--- config.mk ---
export PLATFORM = asap7
export DESIGN_NAME = reg_file_mp
export DESIGN_NICKNAME = d
export VERILOG_FILES = /design/src/rtl/reg_file_mp_pkg.sv /design/src/rtl/reg_file_cell.sv /design/src/rtl/reg_file_mp.sv
export SDC_FILE = /design/constraint.sdc
export NUM_CORES = 1
export LEC_CHECK = 0
export ABC_AREA = 1
export BUFFER_PORTS_ARGS = -buffer_cell BUFx2_ASAP7_75t_R
export CORE_AREA = 1 1 22 22.2
export CORNER = TC
export DETAILED_ROUTE_END_ITERATION = 6
export DIE_AREA = 0 0 23 23.2
export GPL_TIMING_DRIVEN = 0
export HOLD_SLACK_MARGIN = 15.0
export PLACE_DENSITY = 0.59
export SLEW_MARGIN = 20
export SYNTH_ARGS = -nofsm -noshare
export SYNTH_HDL_FRONTEND = slang
export SYNTH_SLANG_ARGS = --single-unit
--- constraint.sdc ---
# times in ps, capacitances in fF
create_clock -name clk -period 574 [get_ports clk]
set_input_delay 57.4 -clock clk [delete_from_list [all_inputs] [get_ports clk]]
set_output_delay 57.4 -clock clk [all_outputs]
set_load 0.5 [all_outputs]
--- src/rtl/reg_file_mp_pkg.sv ---
// Shared defaults and helpers for the multi-port register file.
package reg_file_mp_pkg;

   localparam int DEF_DATA_W = 16;
   localparam int DEF_ADDR_W = 3;
   localparam int DEF_NUM_RD = 2;
   localparam int NUM_WR     = 2;

   // Number of words addressed by an address of the given width.
   function automatic int depth_of(input int addr_w);
      return 1 << addr_w;
   endfunction

endpackage

--- src/rtl/reg_file_cell.sv ---
// One register-file word: sync reset, two write enables, port 1 wins a collision.
module reg_file_cell
   import reg_file_mp_pkg::*;
#(
   parameter int DATA_W = DEF_DATA_W
) (
   input  logic              clk,
   input  logic              rst,
   input  logic              we0,
   input  logic              we1,
   input  logic [DATA_W-1:0] d0,
   input  logic [DATA_W-1:0] d1,
   output logic [DATA_W-1:0] q
);

   // Word storage; port 1 is checked first so it overrides port 0.
   always_ff @(posedge clk) begin
      if (rst)      q <= '0;
      else if (we1) q <= d1;
      else if (we0) q <= d0;
   end

endmodule

--- src/rtl/reg_file_mp.sv ---
// Multi-port register file: DEPTH words, NUM_RD registered read ports, 2 write ports,
// optional write-to-read bypass and optional hardwired-zero register 0.
module reg_file_mp
   import reg_file_mp_pkg::*;
#(
   parameter int DATA_W   = DEF_DATA_W,
   parameter int ADDR_W   = DEF_ADDR_W,
   parameter int NUM_RD   = DEF_NUM_RD,
   parameter int BYPASS   = 1,
   parameter int ZERO_REG = 0
) (
   input  logic                       clk,
   input  logic                       rst,
   input  logic [NUM_WR-1:0]          wr_en,
   input  logic [NUM_WR*ADDR_W-1:0]   wr_addr,
   input  logic [NUM_WR*DATA_W-1:0]   wr_data,
   input  logic [NUM_RD-1:0]          rd_en,
   input  logic [NUM_RD*ADDR_W-1:0]   rd_addr,
   output logic [NUM_RD*DATA_W-1:0]   rd_data,
   output logic [NUM_RD-1:0]          rd_valid
);

   localparam int DEPTH = depth_of(ADDR_W);

   logic [ADDR_W-1:0] wa0, wa1;
   logic [DATA_W-1:0] wd0, wd1;

   assign wa0 = wr_addr[0 +: ADDR_W];
   assign wa1 = wr_addr[ADDR_W +: ADDR_W];
   assign wd0 = wr_data[0 +: DATA_W];
   assign wd1 = wr_data[DATA_W +: DATA_W];

   logic [DEPTH-1:0][DATA_W-1:0] mem;

   // Word array; word 0 collapses to a constant when it is the zero register.
   for (genvar w = 0; w < DEPTH; w++) begin : g_word
      if (ZERO_REG != 0 && w == 0) begin : g_zero
         assign mem[w] = '0;
      end else begin : g_cell
         reg_file_cell #(.DATA_W(DATA_W)) u_cell (
            .clk (clk),
            .rst (rst),
            .we0 (wr_en[0] && (wa0 == ADDR_W'(w))),
            .we1 (wr_en[1] && (wa1 == ADDR_W'(w))),
            .d0  (wd0),
            .d1  (wd1),
            .q   (mem[w])
         );
      end
   end

   logic [NUM_RD-1:0][DATA_W-1:0] rd_val;

   // Per-port read mux with optional bypass of this cycle's winning write.
   for (genvar r = 0; r < NUM_RD; r++) begin : g_rd
      logic [ADDR_W-1:0] ra;
      assign ra = rd_addr[r*ADDR_W +: ADDR_W];

      always_comb begin
         rd_val[r] = mem[ra];
         if (BYPASS != 0) begin
            if (wr_en[0] && wa0 == ra) rd_val[r] = wd0;
            if (wr_en[1] && wa1 == ra) rd_val[r] = wd1;
         end
         // Zero register stays zero even when a bypassed write targets it.
         if (ZERO_REG != 0 && ra == '0) rd_val[r] = '0;
      end
   end

   // Output registers: disabled ports hold data and drop valid.
   always_ff @(posedge clk) begin
      if (rst) begin
         rd_data  <= '0;
         rd_valid <= '0;
      end else begin
         for (int r = 0; r < NUM_RD; r++) begin
            rd_valid[r] <= rd_en[r];
            if (rd_en[r]) rd_data[r*DATA_W +: DATA_W] <= rd_val[r];
         end
      end
   end

endmodule

# [Word level (Yosys, flattened, before mapping)]
# Index checks and enable logic that the tools add are counted.
[op_classes] n_lt_le_gt_ge=2 eq_ne=18 mux=24 n_reduce_logical=30
[ops] operator="$mux W16" count=22
[ops] operator="$bmux W16 S3" count=2
[ops] operator="$eq A3 B3 Y1 const B" count=8
[ops] operator="$logic_and A1 B1 Y1" count=20
[ops] operator="$reduce_bool A2 Y1" count=8
[ops] operator="$eq A3 B2 Y1 const B" count=4
[ops] operator="$eq A3 B3 Y1" count=4
[ops] operator="$lt A3 B4 Y1 const B" count=2
[ops] operator="$eq A3 B1 Y1 const B" count=2
[ops] operator="$logic_not A3 Y1" count=2
[totals] reg_bits=162 output_inout_bits=34 wordCells=85

# [Longest topological paths before layout]
# Gate-level depths: netlist (run 1).
[depth] ltp_word=4 mapped_depth=10 depth_no_buf=8

# [Modules after synthesis]
# Synthesis (run 1) repeated with hierarchy kept, for this count alone.
[unflattened] cells_unflattened=1728 hier_area_um2=195.664
[by_module_without_submodules] module="reg_file_cell" instances=8 cells_each=105 area_per_inst_um2=12.830 seq_area_each_um2=4.666
[by_module_without_submodules] module="reg_file_mp" instances=1 cells_each=888 area_per_inst_um2=93.020 seq_area_each_um2=9.914

# [Least setup slack after synthesis (run 1)]
# OpenSTA, ideal clock, no wires.
[synth_timing] kind="input -> register" from="input rd_addr[1]" to="register rd_data[12]" setup_time_ps=21.5 t_arrival_ps=223.1 required_time_ps=552.5 path_slack_ps=329.4 cell_stages=9 path_cell_list="BUFx4f > XOR2x1 > NOR2x2 > INVx3 > NOR2x2 > BUFx12f > AOI21x1 > OAI21x1 > AOI21x1"
[synth_between] elab_chain_len=4
[synth_rtl] element="start: declaration" line="reg_file_mp.sv:18" source="input logic [NUM_RD*ADDR_W-1:0] rd_addr,"
[synth_rtl] element="$bmux W16 S3 / $eq A3 B3 Y1 (equally long branches)" line="reg_file_mp.sv:60, reg_file_mp.sv:62"
[synth_rtl] element="$mux W16 (not written as such) / $logic_and A1 B1 Y1 (equally long branches)" line="reg_file_mp.sv:60, reg_file_mp.sv:62"
[synth_rtl] element="$mux W16" line="reg_file_mp.sv:62" source="if (wr_en[0] && wa0 == ra) rd_val[r] = wd0;"
[synth_rtl] element="$mux W16 (*)" line="reg_file_mp.sv:63" source="if (wr_en[1] && wa1 == ra) rd_val[r] = wd1;"
[synth_rtl] element="end signal: indexed assignment" line="reg_file_mp.sv:78" source="if (rd_en[r]) rd_data[r*DATA_W +: DATA_W] <= rd_val[r];"
[synth_rtl] element="end: declaration" line="reg_file_mp.sv:19" source="output logic [NUM_RD*DATA_W-1:0] rd_data,"
# Every way passes the cells marked *; elsewhere a longest branch is shown, timed or not. The select of a mux whose other input is x is not followed.
# A chain may end at the register's enable or synchronous reset.

# [Final worst setup path (run 1)]
[layout_timing] from="register rd_data[21]" to="output rd_data[21]"
# No word-level cell between the ends.

==> out/metrics.yaml, run 1 <==
worst_setup_path:
  crit_required_ps: 517
  path_cells: "INVx1 -> BUFx2"
  critPathTopFamily: "flip-flops"
  crit_fanout: 2
  critPathKind: "reg2out"
  cp-end-kind: "output pin"
  r2r_cells: 7
  r2r-start: "g_word[1].g_cell.u_cell.q[0]"
  r2r_slack_ps: 385
  slowest_delay_ps: 49
  start_kind: "flop"
  cp_slowest_cell: "DFFHQNx1"
  cp_num_buf_inv: 2
  regToRegEndpoint: "rd_data[0]"
  cp_data_arrival_time_ps: 183
sta:
  period_needed_ps: 240
  slew_headroom_pct: 64.4
  fmax_mhz: 4160
  finClkSkew_ps: 7.06
  finalMaxSlewViolations: 0
  setup_viol: 0
  rsz0062_at_grt: "no"
  fin_setup_tns_ps: 0
  worst_pin_slew_ps: 114
  post-route-period-util_pct: 41.9
  final-hold-violation-count: 0
synthesis:
  synth_top_cell_area_share_pct: 24.2
  yosysMostFrequentCell: "OAI21x1"
  synth_top_area_cell: "DFFHQNx1"
  ys_seq_area_share_pct: 24.2
  ys_top_cells_by_area: "DFFHQNx1 (24%), OAI21x1 (18%), AOI21x1 (17%)"
  yosys_warnings: 1
  synth_cells: 1720
  yosys-top-cells-count: "OAI21x1 (304), AOI21x1 (288), NAND2x1 (277), INVx1 (186), DFFHQNx1 (162)"
  syn_nets: 1770
  synth_area_per_cell_um2: 0.114
  async_reset_ff_share_pct: 0
  synth-seq-cells: 162
  ys_types: 28
  synth_ff_type: "DFFHQNx1"
  syn-cell-area_um2: 195
power:
  internal-power_uw: 681
  p_switching_uw: 325
  pwr-share-clk_pct: 38.3
  switching_share_pct: 32.3
  ir_drop_mv: 2.40
  power_frac_comb_pct: 25.5
  leakage_nw: 197
  seq_power_share_pct: 36.2
  power_density_mw_per_mm2: 4660
layout:
  final_nets: 1909
  drive_above_1_share_pct: 21.5
  fin_util_pct: 48.9
  area_growth_pct: 10.4
  antenna_cells: 0
worst_hold_path:
  worstHoldStart: "wr_data[14]"
  hold_depth: 5
  hold_class: "in2reg"
  min_to: "g_word[0].g_cell.u_cell.q[14]"
route:
  drt-wirelength-per-cell_um: 2.89
  finalWirelength_um: 5860
  first_iter_violations: 220
  m4_length_um: 464
  highest_layer: "M6"
  via_count: 15800
  drc_errors: 0
  viasPerCell: 7.77
  route.m3.wl_um: 2980
  wl_m2_um: 2340
  ant_nets: 0
  drt_pass1_iterations: 4
clock_network:
  clockBufferDepth: 2
  cts_root_buf: "BUFx4"
  clk_latency_ps: 96
  cts_tree: "built"
  cts.clk_slew.worst_paths_ps: 18
  h-tree-depth: 4
  cts_resized: 0
  cts_buffers: 17
  cts_setup_buffers: 0
  clock-sinks: 162
placed_design:
  io_buffers: 66
  hpwl_um: 4680
  place.gp.congestion: 0.598
global_routing:
  overflow: 0
  grt_pass1_wl_um: 8500
  grt_usage_pct: 13.4
  grt_pass1_vias: 14000
  grt_max_degree: 17
floorplanning:
  die_area_um2: 534
  dieWidth_um: 23
  ioPinCount: 84
  core_area_um2: 441
  rows: 78
  start_util_pct: 44.3
  die_y_um: 23.2
status:
  status: "finished, final reports clean"
flow_run:
  max_cap_violations: 0
-- layout make-up --
type,instances,area (um2)
inverter,210,9.68
clock inverter,7,0.948
buffer,133,12.8
fill,2423,225
timing repair buffer,120,8.75
multi-input combinational,1215,126
sequential,162,47.2
tap,156,4.55
clock buffer,25,6.08
-- registers in the layout (all words and copies together) (netlist names) --
register                cells
rd_data                    32
g_word.g_cell.u_cell.q    128
rd_valid                    2
-- logic make-up after synthesis --
group                     Yosys count  share of synthesized area [%]
xor gates and xnor gates            8                          0.709
AOI/OAI and AO/OA                 738                           41.9
and+or+nand+nor                   469                           21.7
buffers and inverters             343                           11.5
DFF                               162                           24.2
-- per-stage QoR --
stage	power, mW	std cells	setup slack [ps]	area, um2	hold slack [ps]
2_1_floorplan	0.578	1720	329	195	65.0
3_3_place_gp	0.623	1942	276	205	65.9
3_5_place_dp	0.625	1942	275	205	66.1
4_1_cts	1.01	2025	328	216	17.7
5_1_grt	1.03	2028	320	216	15.5
6_report	1.01	2028	334	216	23.8
-- cells in the final DEF (no fill, tap or decap), types with 2 or more instances in the layout --
master and n:
AO21x1 140, AND2x2 67, AOI21x1 288, NAND2x2 6
BUFx24 5, AND3x4 3, INVx2 17, XOR2x1 4
BUFx3 32, NAND2x1 277, BUFx2 189, NOR2x1 79
INVx4 3, DFFHQNx1 162, BUFx4f 15, XNOR2x1 3
AND2x4 3, OA21x2 6, NOR2x2 7, INVx5 5
OR3x1 13, BUFx12f 6, OAI21x1 304, INVx1 186
BUFx10 18, INVx3 4, BUFx6f 12, NAND3x1 2
AND3x1 11
-- worst min-delay path, cell delays in order --
cell and delay (ps):
BUFx2 15, BUFx2 21, AO21x1 22, OAI21x1 8, AOI21x1 8
-- worst max-delay path by stage --
stage / from / slack (ps) / to / cells past startpoint
6_report: rd_data[21] / 334 / rd_data[21] / 2
3_3_place_gp: wr_addr[4] / 276 / g_word[5].g_cell.u_cell.q[1] / 8
2_1_floorplan: rd_addr[1] / 329 / rd_data[12] / 9
4_1_cts: rd_data[1] / 328 / rd_data[1] / 2
3_5_place_dp: wr_addr[4] / 275 / g_word[5].g_cell.u_cell.q[2] / 8
5_1_grt: rd_data[17] / 320 / rd_data[17] / 2
-- metal layers --
layer  track usage (%)  vias to the layer above
M1                   -                     5866
M2                31.5                     8895
M3                28.4                      924
M4                2.94                       67
M5                2.00                        2
M6                   0                        0
M7                   0                        -
-- power by group through the flow --
stage,logic (mW),clock network [mW],registers [mW]
2_1_floorplan,0.202,0,0.376
3_3_place_gp,0.246,0,0.376
3_5_place_dp,0.248,0,0.376
4_1_cts,0.254,0.389,0.364
5_1_grt,0.266,0.401,0.364
6_report,0.256,0.386,0.364
-- what timing repair did --
action | CTS | global route
hold buffers | 51 | 3
hold endpoints to repair | 98 | 3
endpoints found under the setup margin | 0 | 0
Power figures use the tool's default switching activity.
==> run 2, diff against run 1 <==
==> constraint.sdc (replaced) <==
# times in ps, capacitances in fF
create_clock -name clk -period 230 [get_ports clk]
set_input_delay 23 -clock clk [delete_from_list [all_inputs] [get_ports clk]]
set_output_delay 23 -clock clk [all_outputs]
set_load 0.5 [all_outputs]
==> run 2 against run 1 <==
Net effect:
- register-to-register slack worse by 370 ps
- critical path type is now in2reg
- clock power grew to 2.5 times the previous value
- largest power group unchanged
- sequential share of layout area is 1.1 points lower
- critical path depth is 9 higher
- clock skew is 0.95 ps higher
- critical endpoint is now g_word[4].g_cell.u_cell.q[10]
- wire length is 5.6% higher
- sequential power is 150% higher
- setup slack worse by 330 ps
- flip-flop and latch count stayed put
- die area stayed put
==> out/metrics.yaml, run 2 (synthesis results as in run 1) <==
floorplanning:
  rows: 78
  start_util_pct: 44.3
  dieWidth_um: 23
  ioPinCount: 84
  die_area_um2: 534
  die_y_um: 23.2
  core_area_um2: 441
power:
  ir_drop_mv: 6.08
  leakage_nw: 211
  power_density_mw_per_mm2: 11300
  finalPower_mw: 2.56
global_routing:
  grt_pass1_vias: 14900
  use_m2_pct: 32.0
  m3_usage_pct: 30.3
  overflow: 0
  grt_pass1_wl_um: 8950
  busiest_layer: "M2"
  grt_usage_pct: 14.1
  grt_max_degree: 17
  use_m4_pct: 3.09
worst_setup_path:
  cp-end-kind: "flop"
  r2r-start: "g_word[3].g_cell.u_cell.q[1]"
  crit_required_ps: 305
  start_kind: "input pin"
  cp_data_arrival_time_ps: 297
  critPathKind: "in2reg"
  critPathLaunch: "wr_addr[4]"
  crit_fanout: 10
sta:
  setup_viol: 0
  finalMaxSlewViolations: 0
  worst_pin_slew_ps: 114
  rsz0062_at_grt: "no"
  fin_hold_ws_ps: 19.5
  slew_headroom_pct: 64.2
  final-hold-violation-count: 0
  layout_setup_ws_ps: 7.91
  post-route-period-util_pct: 96.6
  finClkSkew_ps: 8.01
  period_needed_ps: 222
  fmax_mhz: 4500
layout:
  biggestRegsByFlops: "g_word.g_cell.u_cell.q x128, rd_data x32, rd_valid x2"
  drive_above_1_share_pct: 27.4
  area_growth_pct: 16.1
  final_cell_mix: "BUFx2 (341), OAI21x1 (304), AOI21x1 (288), NAND2x1 (277), INVx1 (186)"
  largest_register_ffs: 128
  final_nets: 2061
  antenna_cells: 0
  final_common_cell: "BUFx2"
  top_register: "g_word.g_cell.u_cell.q"
route:
  drt_pass1_iterations: 4
  via_count: 16500
  ant_nets: 0
  finalWirelength_um: 6190
  first_iter_violations: 215
  drc_errors: 0
  viasPerCell: 7.59
  drt-wirelength-per-cell_um: 2.84
clock_network:
  cts_resized: 0
  clockBufferDepth: 2
  cts_tree: "built"
  cts_hold_buf: 201
  clock-sinks: 162
  cts_buffers: 17
  h-tree-depth: 4
  cts_root_buf: "BUFx4"
  clk_latency_ps: 97
  cts_setup_buffers: 0
  cts.clk_slew.worst_paths_ps: 18
status:
  status: "finished, final reports clean"
worst_hold_path:
  worstHoldStart: "wr_data[28]"
  hold_class: "in2reg"
placed_design:
  io_buffers: 66
  place.gp.congestion: 0.598
  dp_slack_ps: -34.8
  hpwl_um: 4680
flow_run:
  max_cap_violations: 0
## run 2: path summary, 6_finish.rpt
path	end	depth (start not counted)	slack [ps]
hold / removal	g_word[0].g_cell.u_cell.q[12]	7	20
hold reg to reg	rd_data[25]	3	66
setup / recovery	g_word[4].g_cell.u_cell.q[10]	11	8
setup reg to reg	rd_data[1]	9	11
## run 2: metrics by stage
stage | area, um2 | setup TNS, ps | utilization, % | instances
final | 227 | 0 | 51.4 | 2180
after global routing | 227 | 0 | 51.4 | 2180
after CTS | 227 | 0 | 51.3 | 2175
after detailed placement | 205 | -3185 | 46.4 | 1942
after global placement | 205 | -3037 | 46.4 | 1942
after floorplan | 195 | 0 | - | 1720
## run 2: layout make-up
| class | count | area [um2] |
|---|---|---|
| inverters | 210 | 9.68 |
| clock buffers | 25 | 6.08 |
| well taps | 156 | 4.55 |
| fillers | 2450 | 214 |
| flip-flops and latches | 162 | 47.2 |
| plain buffers | 133 | 12.8 |
| repair buffers | 272 | 19.8 |
| clock inverters | 7 | 0.948 |
| multi-input cells | 1215 | 126 |
## run 2: layer usage
metal,up-vias,wire length [um]
M2,9298,2360
M7,-,0
M4,92,510
M5,0,140
M6,0,0
M3,977,3170
M1,6169,-
## run 2: power breakdown
group / switching [mW] / total, mW / internal, mW
Clock: 0.381 / 0.965 / 0.584
Sequential: 0.0152 / 0.909 / 0.894
Combinational: 0.432 / 0.685 / 0.253
## run 2: worst max-delay path, stage by stage
cell and delay (ps):
BUFx2 15, BUFx2 30, INVx1 30, AND3x4 42, INVx3 25, BUFx3 39
OAI21x1 15, OAI21x1 14, BUFx2 22, AOI21x1 11, BUFx2 22
==> run 3, diff against run 2 <==
--- a/config.mk
+++ b/config.mk
@@ -7,10 +7,10 @@
 export LEC_CHECK = 0
 export ABC_AREA = 1
 export BUFFER_PORTS_ARGS = -buffer_cell BUFx2_ASAP7_75t_R
-export CORE_AREA = 1 1 22 22.2
+export CORE_AREA = 2 2 23 23.2
 export CORNER = TC
 export DETAILED_ROUTE_END_ITERATION = 6
-export DIE_AREA = 0 0 23 23.2
+export DIE_AREA = 0 0 25 25.2
 export GPL_TIMING_DRIVEN = 0
 export HOLD_SLACK_MARGIN = 15.0
 export PLACE_DENSITY = 0.59
==> run 3 against run 2 <==
Net effect:
- setup slack worse by 2.5 ps
- sequential power about the same
- critical path depth unchanged
- non-clock buffer count down 2
- clock skew up 2.9 ps
- power down 2.5%
- wire length up 1.5%
- hold slack better by 2.6 ps
- clock power down 6.7%
- register-to-register slack better by 3 ps
- first-iteration DRC count up 11%
- fmax down 1.1%
==> out/metrics.yaml, run 3 (synthesis results as in run 1) <==
sta:
  fin_setup_tns_ps: 0
  slew_headroom_pct: 63.8
  finalMaxSlewViolations: 0
  period_needed_ps: 225
  rsz0062_at_grt: "no"
  fmax_mhz: 4450
  finClkSkew_ps: 10.9
  post-route-period-util_pct: 97.6
  worst_pin_slew_ps: 116
  final-hold-violation-count: 0
  setup_viol: 0
route:
  route.m3.wl_um: 3150
  finalWirelength_um: 6280
  viasPerCell: 7.65
  highest_layer: "M5"
  via_count: 16600
  wl_m2_um: 2390
  m4_length_um: 585
  drt-wirelength-per-cell_um: 2.88
  first_iter_violations: 238
  drc_errors: 0
  ant_nets: 0
  drt_pass1_iterations: 4
clock_network:
  cts.clk_slew.worst_paths_ps: 17
  cts_buffers: 17
  cts_root_buf: "BUFx4"
  clk_latency_ps: 98
  h-tree-depth: 4
  clockBufferDepth: 2
  cts_setup_buffers: 0
  cts_tree: "built"
  clock-sinks: 162
placed_design:
  hpwl_um: 4760
  io_buffers: 66
  place_area_um2: 205
  place.gp.congestion: 0.628
  dp.cells: 1940
worst_setup_path:
  crit_required_ps: 313
  start_kind: "input pin"
  crit_fanout: 10
  cp-end-kind: "flop"
  path_cells: "BUFx2 -> BUFx2 -> INVx1 -> AND3x1 -> BUFx3 -> INVx1 -> BUFx4f -> OAI21x1 -> BUFx2 -> AOI21x1 -> BUFx2"
  cp_slowest_cell: "BUFx4f"
  cp_data_arrival_time_ps: 307
  critPathKind: "in2reg"
  crit_path_frequent_cell: "BUFx2"
  slowest_delay_ps: 38
floorplanning:
  die_y_um: 25.2
  ioPinCount: 84
  core_area_um2: 434
  rows: 77
  die_area_um2: 630
  start_util_pct: 45.0
  dieWidth_um: 25
layout:
  fin_cells: 2176
  drive_above_1_share_pct: 27.3
  fin_util_pct: 52.0
  area_growth_pct: 15.6
  antenna_cells: 0
  final_common_cell: "BUFx2"
  largest_register_ffs: 128
  final_cell_mix: "BUFx2 (340), OAI21x1 (304), AOI21x1 (288), NAND2x1 (277), INVx1 (186)"
  biggestRegsByFlops: "g_word.g_cell.u_cell.q x128, rd_data x32, rd_valid x2"
  final_nets: 2059
  fin_area_um2: 226
  top_register: "g_word.g_cell.u_cell.q"
status:
  status: "finished, final reports clean"
global_routing:
  grt_usage_pct: 12.0
  overflow: 0
  grt_pass1_wl_um: 9050
  grt_pass1_vias: 14700
  grt_max_degree: 17
power:
  leakage_nw: 210
  finalPower_mw: 2.50
  ir_drop_mv: 5.06
  power_density_mw_per_mm2: 11000
flow_run:
  max_cap_violations: 0
worst_hold_path:
  hold_class: "in2reg"
## run 3: cell type report
class	instances	area, um2
Buffer	133	12.8
Clock buffer	30	6.15
Clock inverter	2	0.146
Fill cell	2439	209
Inverter	210	9.68
Multi-Input combinational cell	1215	126
Sequential cell	162	47.2
Tap cell	154	4.49
Timing Repair Buffer	270	19.7
## run 3: repair_timing
item	4_1_cts	5_1_grt
gates resized for setup	0	0
hold endpoints to repair	162	7
hold buffers	200	4
endpoints found under the setup margin	0	0
## run 3: final timing paths
| check | start | end | slack, ps | cells after the start |
|---|---|---|---|---|
| worst min-delay path | wr_data[19] | g_word[5].g_cell.u_cell.q[3] | 22 | 6 |
| worst max-delay path | wr_addr[4] | g_word[1].g_cell.u_cell.q[15] | 5 | 11 |
| worst min register to register | rd_data[29] | rd_data[29] | 66 | 3 |
| worst max register to register | g_word[5].g_cell.u_cell.q[1] | rd_data[1] | 14 | 9 |
## run 3: per-stage QoR
stage | hold WS (ps) | setup slack (ps)
final | 22.1 | 5.45
after global routing | 15.3 | 7.88
after floorplan | 31.3 | 19.8
after global placement | 51.3 | -30.9
after CTS | 15.0 | 18.0
after detailed placement | 52.4 | -32.3
## run 3: layer usage
layer  vias up  GRT usage (%)
M1        6164              -
M2        9355           27.3
M3        1018           24.8
M4         102           3.24
M5           0           2.60
M6           0              0
M7           -              0
## run 3: worst max-delay path, delay by kind of cell
family / cells / cell delay (ps)
compound gates: 2 / 24
simple gates: 1 / 35
buf+inv: 8 / 218
## run 3: report_power, final
part / switching, mW / internal [mW] / total [mW]
clock network: 0.346 / 0.554 / 0.900
logic: 0.432 / 0.253 / 0.685
registers: 0.0155 / 0.895 / 0.911
total: 0.793 / 1.70 / 2.50
